**config.mk**
```make
export PLATFORM = asap7
export DESIGN_NAME = seq1001_tx
export DESIGN_NICKNAME = d
export VERILOG_FILES = /design/src/rtl/seq1001_tx.sv
export SDC_FILE = /design/constraint.sdc
export NUM_CORES = 1
export LEC_CHECK = 0
export ABC_AREA = 0
export CAP_MARGIN = 20
export CORE_ASPECT_RATIO = 1.2
export CORE_MARGIN = 0.75
export CORE_UTILIZATION = 55
export CORNER = TC
export CTS_CLUSTER_DIAMETER = 25
export CTS_CLUSTER_SIZE = 25
export DETAILED_ROUTE_END_ITERATION = 8
export DONT_BUFFER_PORTS = 1
export GPL_ROUTABILITY_DRIVEN = 0
export HOLD_SLACK_MARGIN = 10.0
export PLACE_DENSITY_LB_ADDON = 0.05
export RECOVER_POWER = 25
export SETUP_SLACK_MARGIN = 10.0
export SYNTH_ARGS = -nofsm -noshare
export SYNTH_HDL_FRONTEND = slang
export SYNTH_SLANG_ARGS = --single-unit
```
**constraint.sdc**
```tcl
# times in ps, capacitances in fF
create_clock -name clk -period 235 [get_ports clk]
set_input_delay 58.75 -clock clk [delete_from_list [all_inputs] [get_ports clk]]
set_output_delay 58.75 -clock clk [all_outputs]
set_load 1 [all_outputs]
```
**src/rtl/seq1001_tx.sv**
```systemverilog
// Serializer: each accepted load sends preamble 1,0,0,1 then DATA_W payload bits MSB first (+ optional parity).
// Latency: the first frame bit is on x right after the accept edge; done pulses on the edge after the last bit.
// Backpressure: ready is low for the whole frame, so load is ignored until the done/idle cycle.
//
// Ports:
//   clk      - single clock, rising edge
//   reset    - synchronous, active-high; wins over a simultaneous load and aborts a frame in flight
//   data_in  - DATA_W-bit payload, captured only when load && ready
//   load     - start-of-frame request
//   ready    - registered; high when a load will be taken at the next edge
//   x        - registered serial line, idle 0
//   busy     - registered; high while a frame bit is on x
//   done     - registered one-cycle completion pulse (x=0 in that cycle)
//
// Optional feature: define SEQ1001_TX_PARITY_EN to append one even-parity bit
// (XOR of the payload) after the last data bit.
module seq1001_tx #(
    parameter int DATA_W = 8
) (
    input  logic              clk,
    input  logic              reset,
    input  logic [DATA_W-1:0] data_in,
    input  logic              load,
    output logic              ready,
    output logic              x,
    output logic              busy,
    output logic              done
);

    // Bit counter indexes the bit currently on x (0..4+DATA_W); one spare count
    // keeps the parity position representable without wrapping.
    localparam int CNT_W = $clog2(DATA_W + 6);
    localparam logic [CNT_W-1:0] PRE_LAST  = CNT_W'(3);
    localparam logic [CNT_W-1:0] DATA_LAST = CNT_W'(4 + DATA_W - 1);

`ifdef SEQ1001_TX_PARITY_EN
    typedef enum logic [1:0] {
        IDLE     = 2'd0,
        PREAMBLE = 2'd1,
        DATA     = 2'd2,
        PARITY   = 2'd3
    } state_t;
`else
    typedef enum logic [1:0] {
        IDLE     = 2'd0,
        PREAMBLE = 2'd1,
        DATA     = 2'd2
    } state_t;
`endif

    state_t            state, state_nxt;
    logic [CNT_W-1:0]  cnt, cnt_nxt;
    logic [DATA_W-1:0] sr, sr_nxt;
    logic              x_nxt, busy_nxt, ready_nxt, done_nxt;
`ifdef SEQ1001_TX_PARITY_EN
    logic              par, par_nxt;
`endif

    always_ff @(posedge clk) begin
        if (reset) begin
            state <= IDLE;
            cnt   <= '0;
            sr    <= '0;
            x     <= 1'b0;
            busy  <= 1'b0;
            ready <= 1'b1;
            done  <= 1'b0;
`ifdef SEQ1001_TX_PARITY_EN
            par   <= 1'b0;
`endif
        end else begin
            state <= state_nxt;
            cnt   <= cnt_nxt;
            sr    <= sr_nxt;
            x     <= x_nxt;
            busy  <= busy_nxt;
            ready <= ready_nxt;
            done  <= done_nxt;
`ifdef SEQ1001_TX_PARITY_EN
            par   <= par_nxt;
`endif
        end
    end

    // Next-state logic computes the value each output register takes at the
    // coming edge, so x/busy/ready/done are pure flops with no path from load.
    always_comb begin
        state_nxt = state;
        cnt_nxt   = cnt;
        sr_nxt    = sr;
        x_nxt     = 1'b0;
        busy_nxt  = 1'b1;
        ready_nxt = 1'b0;
        done_nxt  = 1'b0;
`ifdef SEQ1001_TX_PARITY_EN
        par_nxt   = par;
`endif
        unique case (state)
            IDLE: begin
                busy_nxt  = 1'b0;
                ready_nxt = 1'b1;
                if (load && ready) begin
                    state_nxt = PREAMBLE;
                    cnt_nxt   = '0;
                    sr_nxt    = data_in;
                    x_nxt     = 1'b1;       // first preamble bit
                    busy_nxt  = 1'b1;
                    ready_nxt = 1'b0;
`ifdef SEQ1001_TX_PARITY_EN
                    par_nxt   = ^data_in;
`endif
                end
            end
            PREAMBLE: begin
                cnt_nxt = cnt + 1'b1;
                if (cnt == PRE_LAST) begin
                    state_nxt = DATA;
                    x_nxt     = sr[DATA_W-1];
                    sr_nxt    = sr << 1;
                end else begin
                    // Preamble 1,0,0,1: the bit following position 2 is the closing 1.
                    x_nxt = (cnt[1:0] == 2'd2);
                end
            end
            DATA: begin
                cnt_nxt = cnt + 1'b1;
                if (cnt == DATA_LAST) begin
`ifdef SEQ1001_TX_PARITY_EN
                    state_nxt = PARITY;
                    x_nxt     = par;
`else
                    state_nxt = IDLE;
                    busy_nxt  = 1'b0;
                    ready_nxt = 1'b1;
                    done_nxt  = 1'b1;
`endif
                end else begin
                    x_nxt  = sr[DATA_W-1];
                    sr_nxt = sr << 1;
                end
            end
`ifdef SEQ1001_TX_PARITY_EN
            PARITY: begin
                state_nxt = IDLE;
                busy_nxt  = 1'b0;
                ready_nxt = 1'b1;
                done_nxt  = 1'b1;
            end
`endif
            default: begin
                state_nxt = IDLE;
                busy_nxt  = 1'b0;
                ready_nxt = 1'b1;
            end
        endcase
    end

endmodule

```
==> results of run 1 <==
[stage by stage]
stage | instance area [um2] | power [mW] | worst slack, ps
floorplan | 14.2 | 0.159 | -10.1
global placement | 15.8 | 0.163 | -3.95
detailed placement | 15.8 | 0.164 | -6.22
CTS | 16.9 | 0.218 | -5.28
global route | 17.5 | 0.227 | -9.76
finish | 17.5 | 0.219 | -3.49
[critical path: stages (launching register included)]
cell and delay (ps):
DFFHQNx1 68, OA211x2 47, OR3x1 37, BUFx6f 23, NOR2x2 22, OA21x2 29
[placed cells by master (no fill, tap or decap)]
| cell type | synthesis | layout |
|---|---|---|
| INVx2 | 0 | 2 |
| BUFx6f | 2 | 2 |
| NOR2x2 | 2 | 2 |
| BUFx4f | 1 | 1 |
| INVx4 | 1 | 1 |
| AO21x1 | 10 | 10 |
| NAND2x1 | 3 | 3 |
| AND5x2 | 0 | 1 |
| OA211x2 | 3 | 4 |
| OAI21x1 | 1 | 1 |
| OR2x2 | 2 | 2 |
| BUFx3 | 0 | 21 |
| AOI211x1 | 7 | 7 |
| OR4x1 | 1 | 1 |
| XOR2x2 | 1 | 1 |
| AND4x1 | 4 | 4 |
| OR3x1 | 4 | 4 |
| BUFx2 | 3 | 5 |
| AND3x1 | 3 | 3 |
| NOR2x1 | 11 | 11 |
| DFFHQNx1 | 18 | 18 |
| XNOR2x2 | 1 | 1 |
| AOI21x1 | 3 | 3 |
| OA21x2 | 12 | 12 |
| OR3x2 | 1 | 1 |
| INVx1 | 13 | 11 |
[path summary, 6_finish.rpt]
check                              from                 end  slack (ps)
setup / recovery  state[0]$_SDFFE_PP0P_  sr[0]$_SDFFE_PP0P_          -3
hold / removal                    reset     busy$_SDFF_PP0_          16
setup reg to reg  state[0]$_SDFFE_PP0P_  sr[0]$_SDFFE_PP0P_          -3
hold reg to reg      sr[3]$_SDFFE_PP0P_  sr[3]$_SDFFE_PP0P_          68
[power by group]
part	total (mW)	switching [mW]	internal, mW
clock	0.0495	0.0286	0.0209
sequential	0.107	0.00512	0.102
combinational	0.0628	0.0296	0.0332
[layout make-up]
| class | instances | area (um2) | share of cell area |
|---|---|---|---|
| Multi-Input combinational cell | 71 | 7.79 | 0.445 |
| Sequential cell | 18 | 5.25 | 0.300 |
| Timing Repair Buffer | 25 | 2.27 | 0.130 |
| Tap cell | 40 | 1.17 | 0.0667 |
| Inverter | 14 | 0.685 | 0.0392 |
| Clock buffer | 4 | 0.335 | 0.0192 |
[cell usage after synthesis]
cell type	count
AOI21x1	3
INVx1	13
DFFHQNx1	18
OR3x2	1
AOI211x1	7
OR4x1	1
INVx4	1
XOR2x2	1
AND5x1	1
OR3x1	4
OA211x2	3
AND4x1	4
AND3x1	3
BUFx4f	1
BUFx2	3
OR2x2	2
OA21x2	12
NAND2x1	3
NOR2x1	11
BUFx6f	2
NOR2x2	2
OAI21x1	1
XNOR2x2	1
AO21x1	10
[sequential cells by signal (all words and copies together) (netlist names)]
register / count
x: 1
sr: 8
cnt: 4
busy: 1
state: 2
done: 1
ready: 1
[logic make-up after synthesis]
kind of cell	Yosys count
AND/OR/NAND/NOR	32
AO/OA/AOI/OAI	36
XOR/XNOR	2
flip-flops	18
buffers and inverters	20
[per-layer routing]
| metal | GRT usage | share of wire | wire [um] | vias up |
|---|---|---|---|---|
| M7 | 0 | 0 | 0 | - |
| M6 | 0 | 0 | 0 | 0 |
| M5 | 0.0254 | 0.023 | 6 | 0 |
| M4 | 0.0250 | 0.065 | 17 | 8 |
| M3 | 0.151 | 0.51 | 134 | 42 |
| M2 | 0.171 | 0.40 | 105 | 555 |
| M1 | - | - | - | 421 |
[timing repair]
| action | in CTS | in global routing |
|---|---|---|
| pin swaps | 4 | 7 |
| cloned | 0 | 2 |
| setup endpoints to repair | 13 | 14 |
| setup buffers | 7 | 5 |
| resized for setup | 2 | 0 |
| endpoints found under the hold margin | 10 | 0 |
| hold buffers | 1 | 0 |
==> results.py, run 1 <==
metrics = {
    "floorplan": {
        "start_util": 0.566,
        "rows": 20,
        "core-area_um2": 24.8,
        "ios": 15,
        "die_h_um": 7.03,
        "die_area_um2": 43.0,
        "die_w_um": 6.11,
    },
    "synth": {
        "ys_ff_latch": 18,
        "synth_comb_area_leader": "compound AO/OA/AOI/OAI gates",
        "netlist_instances": 108,
        "synth_top_area_share": 0.374,
        "ys_warn_count": 1,
        "synth_area_um2": 14.0,
        "yosysSeqAreaShare": 0.374,
        "synth_compound_area_frac": 0.295,
        "synth_top_cell_by_area": "DFFHQNx1",
        "synth_fa_ha_area_frac": 0,
        "synth_nets": 119,
        "ys_top_cells_by_area": "DFFHQNx1, AOI211x1, OA21x2",
        "avgSynthCellArea_um2": 0.130,
        "yosys.area_share.xor_xnor": 0.0229,
        "ys_types": 24,
        "yosys.area_share.simple": 0.216,
    },
    "setup_path": {
        "path_max_fanout": 8,
        "path_class": "register to register",
        "worstPathRequired_ps": 270,
        "critPathLaunchType": "register",
        "cp_data_arrival_time_ps": 273,
        "reg2reg_depth": 5,
        "crit_path_end_kind": "register",
    },
    "cells_and_area": {
        "drive_above_1_share": 0.424,
        "fin_cells": 172,
        "fillCellCount": 137,
        "fin_util": 0.706,
        "areaGrowthSynthToFinish_pct": 24.7,
        "final_nets": 144,
        "diodes": 0,
    },
    "sta": {
        "rsz0062_at_grt": "true",
        "drv_slew": 0,
        "period_share": 1.01,
        "tightest_slew_ps": 61.7,
        "layout_setup_ws_ps": -3.49,
        "fin_skew_ps": 3.94,
        "fin_crit_ps": 238,
        "timing.fmax_ghz": 4.19,
        "hold_viol": 0,
        "slew_headroom": 0.807,
        "fin_setup_tns_ps": -7.30,
        "holdWs_ps": 16.4,
        "finalSetupViolations": 5,
    },
    "hold_path": {
        "hold_path_class": "input pin to register",
        "hold-path-cell-count": 2,
    },
    "routing": {
        "ant_nets": 0,
        "num_vias": 1026,
        "drc": 0,
        "dr.pass1.iters": 4,
        "post_drt_wl_per_cell_um": 1.53,
        "vias_per_cell": 5.97,
        "drt_wl_total_um": 263,
        "drt-initial-drc-count": 11,
    },
    "placed_design": {
        "dp_cells": 153,
        "portBuffers": 0,
        "hpwlAfterDp_um": 172,
    },
    "clocking": {
        "htreeDepth": 1,
        "clock_path_buffers": 2,
        "clk_latency_ps": 46,
        "clkTransAtPathRegs_ps": 32,
        "cts_sinks": 18,
        "clock-root-buffer": "BUFx2",
        "cts_tree": "done",
        "cts_buffers": 3,
    },
    "job": {
        "cap_viol_max_count": 0,
    },
    "pwr": {
        "p_leak_nw": 15.2,
        "peakVddDrop_mv": 5.69,
        "power_density_nw_per_um2": 12500,
    },
    "grt": {
        "grt_usage": 0.0764,
        "gr-total-overflow": 0,
        "grt_pass1_vias": 968,
        "grt_max_degree": 12,
        "grt_pass1_wl_um": 410,
    },
    "run_status": {
        "status": "complete, but fails checks",
        "violations": "negative setup slack",
    },
}
(Power assumes the default switching activity.)
==> run 2, diff against run 1 <==
ABC_AREA = 1   (was 0)
==> results.py, run 2 <==
metrics = {
    "cells_and_area": {
        "drive_above_1_share": 0.521,
        "fillCellCount": 155,
        "final-seq-area_um2": 5.28,
        "diodes": 0,
        "top_regs": "sr: 8 flops, cnt: 4 flops, state: 2 flops",
        "regMostFlops": "sr",
        "final_common_cell": "BUFx3",
        "final_nets": 156,
        "mostFrequentLayoutCells": "BUFx3, OAI21x1, DFFHQNx1",
        "design_area_um2": 20.3,
        "largest_reg_flops": 8,
        "areaGrowthSynthToFinish_pct": 30.4,
        "multiInputGateArea_um2": 10.2,
    },
    "grt": {
        "grt_pass1_vias": 1040,
        "gr-total-overflow": 0,
        "grt_max_degree": 14,
        "grt_pass1_wl_um": 431,
        "grt_usage": 0.0736,
    },
    "setup_path": {
        "reg2reg_depth": 8,
        "critPathLaunchType": "register",
        "reg2reg_to": "cnt[1]$_SDFFE_PP0P_",
        "path_max_fanout": 3,
        "path_class": "register to register",
        "cp_data_arrival_time_ps": 282,
        "reg2reg_from": "state[0]$_SDFFE_PP0P_",
        "crit_path_end_kind": "register",
        "worstPathRequired_ps": 279,
        "r2r_setup_slack_ps": -3,
    },
    "hold_path": {
        "hold-path-cell-count": 2,
        "min_to": "x$_SDFF_PP0_",
        "hold_path_class": "input pin to register",
        "holdCritStartpoint": "reset",
    },
    "placed_design": {
        "dp_slack_ps": -8.49,
        "post_dp_cell_area_um2": 17.7,
        "hpwlAfterDp_um": 179,
        "portBuffers": 0,
    },
    "sta": {
        "finalSetupViolations": 5,
        "layout_setup_ws_ps": -2.85,
        "timing.fmax_ghz": 4.20,
        "fin_skew_ps": 4.36,
        "period_share": 1.01,
        "drv_slew": 0,
        "tightest_slew_ps": 65.7,
        "fin_setup_tns_ps": -8.30,
        "slew_headroom": 0.795,
        "rsz0062_at_grt": "true",
        "hold_viol": 0,
        "fin_crit_ps": 238,
    },
    "run_status": {
        "status": "complete, but fails checks",
        "violations": "negative setup slack",
    },
    "synth": {
        "synth_area_um2": 15.6,
        "synth_top_cell_by_area": "DFFHQNx1",
        "avgSynthCellArea_um2": 0.132,
        "yosysSeqAreaShare": 0.337,
        "ys_ff_latch": 18,
        "synthArstFlopShare": 0,
        "netlist_instances": 118,
        "ys_warn_count": 1,
        "synth_most_common_cell": "DFFHQNx1",
        "synth-main-ff-cell": "DFFHQNx1",
        "netlist_top_cells_count": "DFFHQNx1, OAI21x1, NAND2x1, NOR2x2, INVx1",
        "synth_top_area_share": 0.337,
        "ys_types": 23,
        "ys_top_cells_by_area": "DFFHQNx1, OAI21x1, NOR2x2",
        "synth_nets": 129,
    },
    "pwr": {
        "p_leak_nw": 18.4,
        "peakVddDrop_mv": 6.09,
        "total_power_mw": 0.244,
        "power_density_nw_per_um2": 12000,
    },
    "floorplan": {
        "die_w_um": 6.36,
        "die_area_um2": 46.6,
        "start_util": 0.571,
        "die_h_um": 7.33,
        "ios": 15,
        "rows": 21,
        "core-area_um2": 27.3,
    },
    "routing": {
        "drc": 0,
        "drt-initial-drc-count": 4,
        "vias_per_cell": 5.28,
        "ant_nets": 0,
        "drt_wl_total_um": 238,
        "post_drt_wl_per_cell_um": 1.28,
        "dr.pass1.iters": 2,
        "num_vias": 982,
    },
    "clocking": {
        "clock_path_buffers": 2,
        "clk_latency_ps": 46,
        "cts_tree": "done",
        "cts_buffers": 3,
        "clock-root-buffer": "BUFx2",
        "htreeDepth": 1,
        "clkTransAtPathRegs_ps": 31,
        "cts_sinks": 18,
    },
    "job": {
        "cap_viol_max_count": 0,
    },
}
==> run 2: changes by cell type after synthesis, moves of 3 or more <==
| cell | before | now |
|---|---|---|
| AND2x2 | 0 | 8 |
| AO21x1 | 10 | 3 |
| AOI211x1 | 7 | 0 |
| AND4x1 | 4 | 0 |
| AOI21x1 | 3 | 6 |
| OA21x2 | 12 | 4 |
| NOR2x1 | 11 | 5 |
| INVx2 | 0 | 3 |
| OAI21x1 | 1 | 17 |
| INVx1 | 13 | 10 |
| NOR2x2 | 2 | 12 |
| NAND2x1 | 3 | 13 |
==> run 2: timing repair <==
item / 4_1_cts / 5_1_grt
resized for setup: 10 / 9
gates cloned: 1 / 0
setup buffers: 10 / 0
pin swaps: 3 / 4
setup endpoints to repair: 9 / 15
endpoints found under the hold margin: 4 / 0
hold buffers: 1 / 0
==> run 2: area by class of cell <==
type                    instances  share of cell area
well taps                      42              0.0603
flip-flops and latches         18               0.260
inverters                      15              0.0409
clock buffers                   4              0.0165
multi-input cells              82               0.501
repair buffers                 25               0.121
==> run 2: per-layer routing <==
layer  vias up  GRT usage  routed length (um)
M7           -          0                   0
M1         426          -                   -
M3          31      0.168                 130
M6           0          0                   0
M5           0     0.0295                   9
M4          11     0.0143                   9
M2         514      0.144                  88
==> run 2: worst max path at each step <==
stage / start / depth (start not counted) / end
final: state[0]$_SDFFE_PP0P_ / 8 / cnt[1]$_SDFFE_PP0P_
after global routing: state[0]$_SDFFE_PP0P_ / 8 / sr[6]$_SDFFE_PP0P_
after CTS: state[0]$_SDFFE_PP0P_ / 8 / sr[6]$_SDFFE_PP0P_
after detailed placement: state[0]$_SDFFE_PP0P_ / 7 / sr[1]$_SDFFE_PP0P_
after global placement: state[0]$_SDFFE_PP0P_ / 7 / sr[7]$_SDFFE_PP0P_
after floorplan: cnt[1]$_SDFFE_PP0P_ / 7 / sr[5]$_SDFFE_PP0P_
==> run 2: cell families after synthesis <==
family	synth area share
compound gates	0.223
buf+inv	0.0852
flops	0.337
simple gates	0.355
==> run 2: power breakdown <==
| part | internal (mW) | switching (mW) |
|---|---|---|
| combinational | 0.0428 | 0.0434 |
| clock | 0.0210 | 0.0286 |
| sequential | 0.102 | 0.00670 |
| total | 0.166 | 0.0787 |
==> run 2: worst max-delay path, stage by stage (launching register included) <==
cell	delay (ps)
DFFHQNx2	65
BUFx3	23
BUFx6f	16
NOR2x2	8
AOI21x1	33
BUFx3	33
BUFx6f	19
NOR2x2	8
OA211x2	31
==> run 2: per-stage QoR <==
step | cells | util | hold slack [ps]
2_1_floorplan | 118 | - | 71.5
3_3_place_gp | 170 | 0.649 | 52.0
3_5_place_dp | 170 | 0.649 | 52.0
4_1_cts | 186 | 0.727 | 14.4
5_1_grt | 186 | 0.745 | 10.8
6_report | 186 | 0.745 | 15.6
==> run 3, diff against run 2 <==
CORE_MARGIN = 2   (was 0.75)
==> results.py, run 3 (same netlist as run 2, synthesis figures left out) <==
metrics = {
    "run_status": {
        "status": "complete, but fails checks",
        "violations": "negative setup slack",
    },
    "sta": {
        "fin_skew_ps": 3.84,
        "timing.fmax_ghz": 4.18,
        "finalSetupViolations": 8,
        "hold_viol": 0,
        "holdWs_ps": 16.4,
        "slew_headroom": 0.773,
        "rsz0062_at_grt": "true",
        "layout_setup_ws_ps": -4.37,
        "tightest_slew_ps": 72.5,
        "fin_crit_ps": 239,
        "drv_slew": 0,
        "period_share": 1.02,
    },
    "setup_path": {
        "crit_path_end_kind": "register",
        "critPathLaunchType": "register",
        "path_class": "register to register",
        "r2r_setup_slack_ps": -4,
        "path_max_fanout": 8,
        "worstPathRequired_ps": 270,
        "cp_data_arrival_time_ps": 274,
    },
    "pwr": {
        "power_density_nw_per_um2": 12000,
        "clkPwrFrac": 0.199,
        "p_seq_frac": 0.464,
        "combPwrFrac": 0.337,
        "internal-power_mw": 0.156,
        "p_sw_mw": 0.0766,
        "p_leak_nw": 16.8,
        "switching_share": 0.330,
        "peakVddDrop_mv": 5.38,
    },
    "clocking": {
        "cts_tree": "done",
        "clock-root-buffer": "BUFx2",
        "cts_buffers": 3,
        "clk_latency_ps": 46,
        "htreeDepth": 1,
        "cts_sinks": 18,
        "clkTransAtPathRegs_ps": 31,
        "clock_path_buffers": 2,
    },
    "floorplan": {
        "rows": 20,
        "ios": 15,
        "start_util": 0.607,
        "die_w_um": 8.86,
        "core-area_um2": 25.7,
        "die_h_um": 9.83,
        "die_area_um2": 87.0,
    },
    "grt": {
        "grt_usage": 0.0385,
        "gr-total-overflow": 0,
        "grt_pass1_wl_um": 444,
        "grt_pass1_vias": 1019,
        "grt_max_degree": 15,
    },
    "placed_design": {
        "hpwlAfterDp_um": 202,
        "dp_slack_ps": -8.98,
        "portBuffers": 0,
    },
    "cells_and_area": {
        "areaGrowthSynthToFinish_pct": 24.2,
        "multiInputGateArea_um2": 9.65,
        "drive_above_1_share": 0.486,
        "final-seq-area_um2": 5.28,
        "regMostFlops": "sr",
        "fin_util": 0.753,
        "largest_reg_flops": 8,
        "final_nets": 154,
        "top_regs": "sr: 8 flops, cnt: 4 flops, state: 2 flops",
        "mostFrequentLayoutCells": "OAI21x1, BUFx3, DFFHQNx1",
        "diodes": 0,
        "fillCellCount": 144,
    },
    "routing": {
        "dr.max_layer_used": "M5",
        "drc": 0,
        "m3WireLength_um": 133,
        "drt_wl_total_um": 253,
        "dr.pass1.iters": 4,
        "ant_nets": 0,
        "post_drt_wl_per_cell_um": 1.39,
        "drt-initial-drc-count": 6,
        "num_vias": 1003,
        "vias_per_cell": 5.51,
        "m2Wirelength_um": 90,
        "wl_m4_um": 20,
    },
    "job": {
        "cap_viol_max_count": 0,
    },
    "hold_path": {
        "hold_path_class": "input pin to register",
    },
}
## run 3: changes by cell type in the layout (fill, tap and decap cells not counted), moves of 2 or more
cell | previous run | this run
BUFx6f | 5 | 3
NOR2x2 | 14 | 12
NOR2x1 | 3 | 5
INVx1 | 7 | 9
AND2x2 | 1 | 7
INVx2 | 5 | 3
AND2x4 | 9 | 3
BUFx2 | 4 | 7
BUFx3 | 19 | 17
## run 3: routing by layer
layer | vias up | GRT usage
M1 | 422 | -
M2 | 546 | 0.0711
M3 | 27 | 0.0830
M4 | 8 | 0.0183
M5 | 0 | 0.0134
M6 | 0 | 0
M7 | - | 0
## run 3: worst paths after layout
| check | startpoint | endpoint | cells past startpoint |
|---|---|---|---|
| worst max-delay path | state[0]$_SDFFE_PP0P_ | sr[6]$_SDFFE_PP0P_ | 8 |
| worst max register to register | state[0]$_SDFFE_PP0P_ | sr[6]$_SDFFE_PP0P_ | 8 |
| worst min register to register | sr[4]$_SDFFE_PP0P_ | sr[4]$_SDFFE_PP0P_ | 2 |
| worst min-delay path | reset | x$_SDFF_PP0_ | 2 |
## run 3: through the flow
step / std cells / instance area [um2] / total power [mW] / setup TNS, ps
6_report: 182 / 19.3 / 0.233 / -18.2
3_5_place_dp: 172 / 18.0 / 0.184 / -66.0
2_1_floorplan: 118 / 15.7 / 0.175 / 0
4_1_cts: 181 / 19.1 / 0.233 / -12.9
5_1_grt: 182 / 19.3 / 0.240 / -85.4
3_3_place_gp: 172 / 18.0 / 0.183 / -43.4
## run 3: critical path, cell delays in order, from the launching register on
cell and delay, ps:
DFFHQNx2 70, BUFx6f 26, INVx4 9, NOR2x2 13
BUFx6f 23, NAND3x2 20, NAND3x2 26, AND2x4 30
NOR2x2 9
## run 3: area by class of cell
cell class,count,area share
sequential,18,0.273
timing repair buffer,23,0.111
multi-input combinational,82,0.499
clock buffer,4,0.0151
tap,40,0.0603
inverter,15,0.0415
## run 3: timing repair
item                                    CTS  global route
hold buffers                              2             1
pin swaps                                 5             3
setup buffers                             2             1
gates cloned                              1             0
endpoints found under the hold margin     4             2
endpoints found under the setup margin   10            15
gates resized for setup                   4             3
## run 3: power groups by stage
stage	Sequential [mW]	Combinational (mW)	Clock (mW)
after floorplan	0.112	0.0631	0
after global placement	0.112	0.0706	0
after detailed placement	0.112	0.0716	0
after CTS	0.108	0.0784	0.0466
after global routing	0.108	0.0820	0.0501
final	0.108	0.0784	0.0464
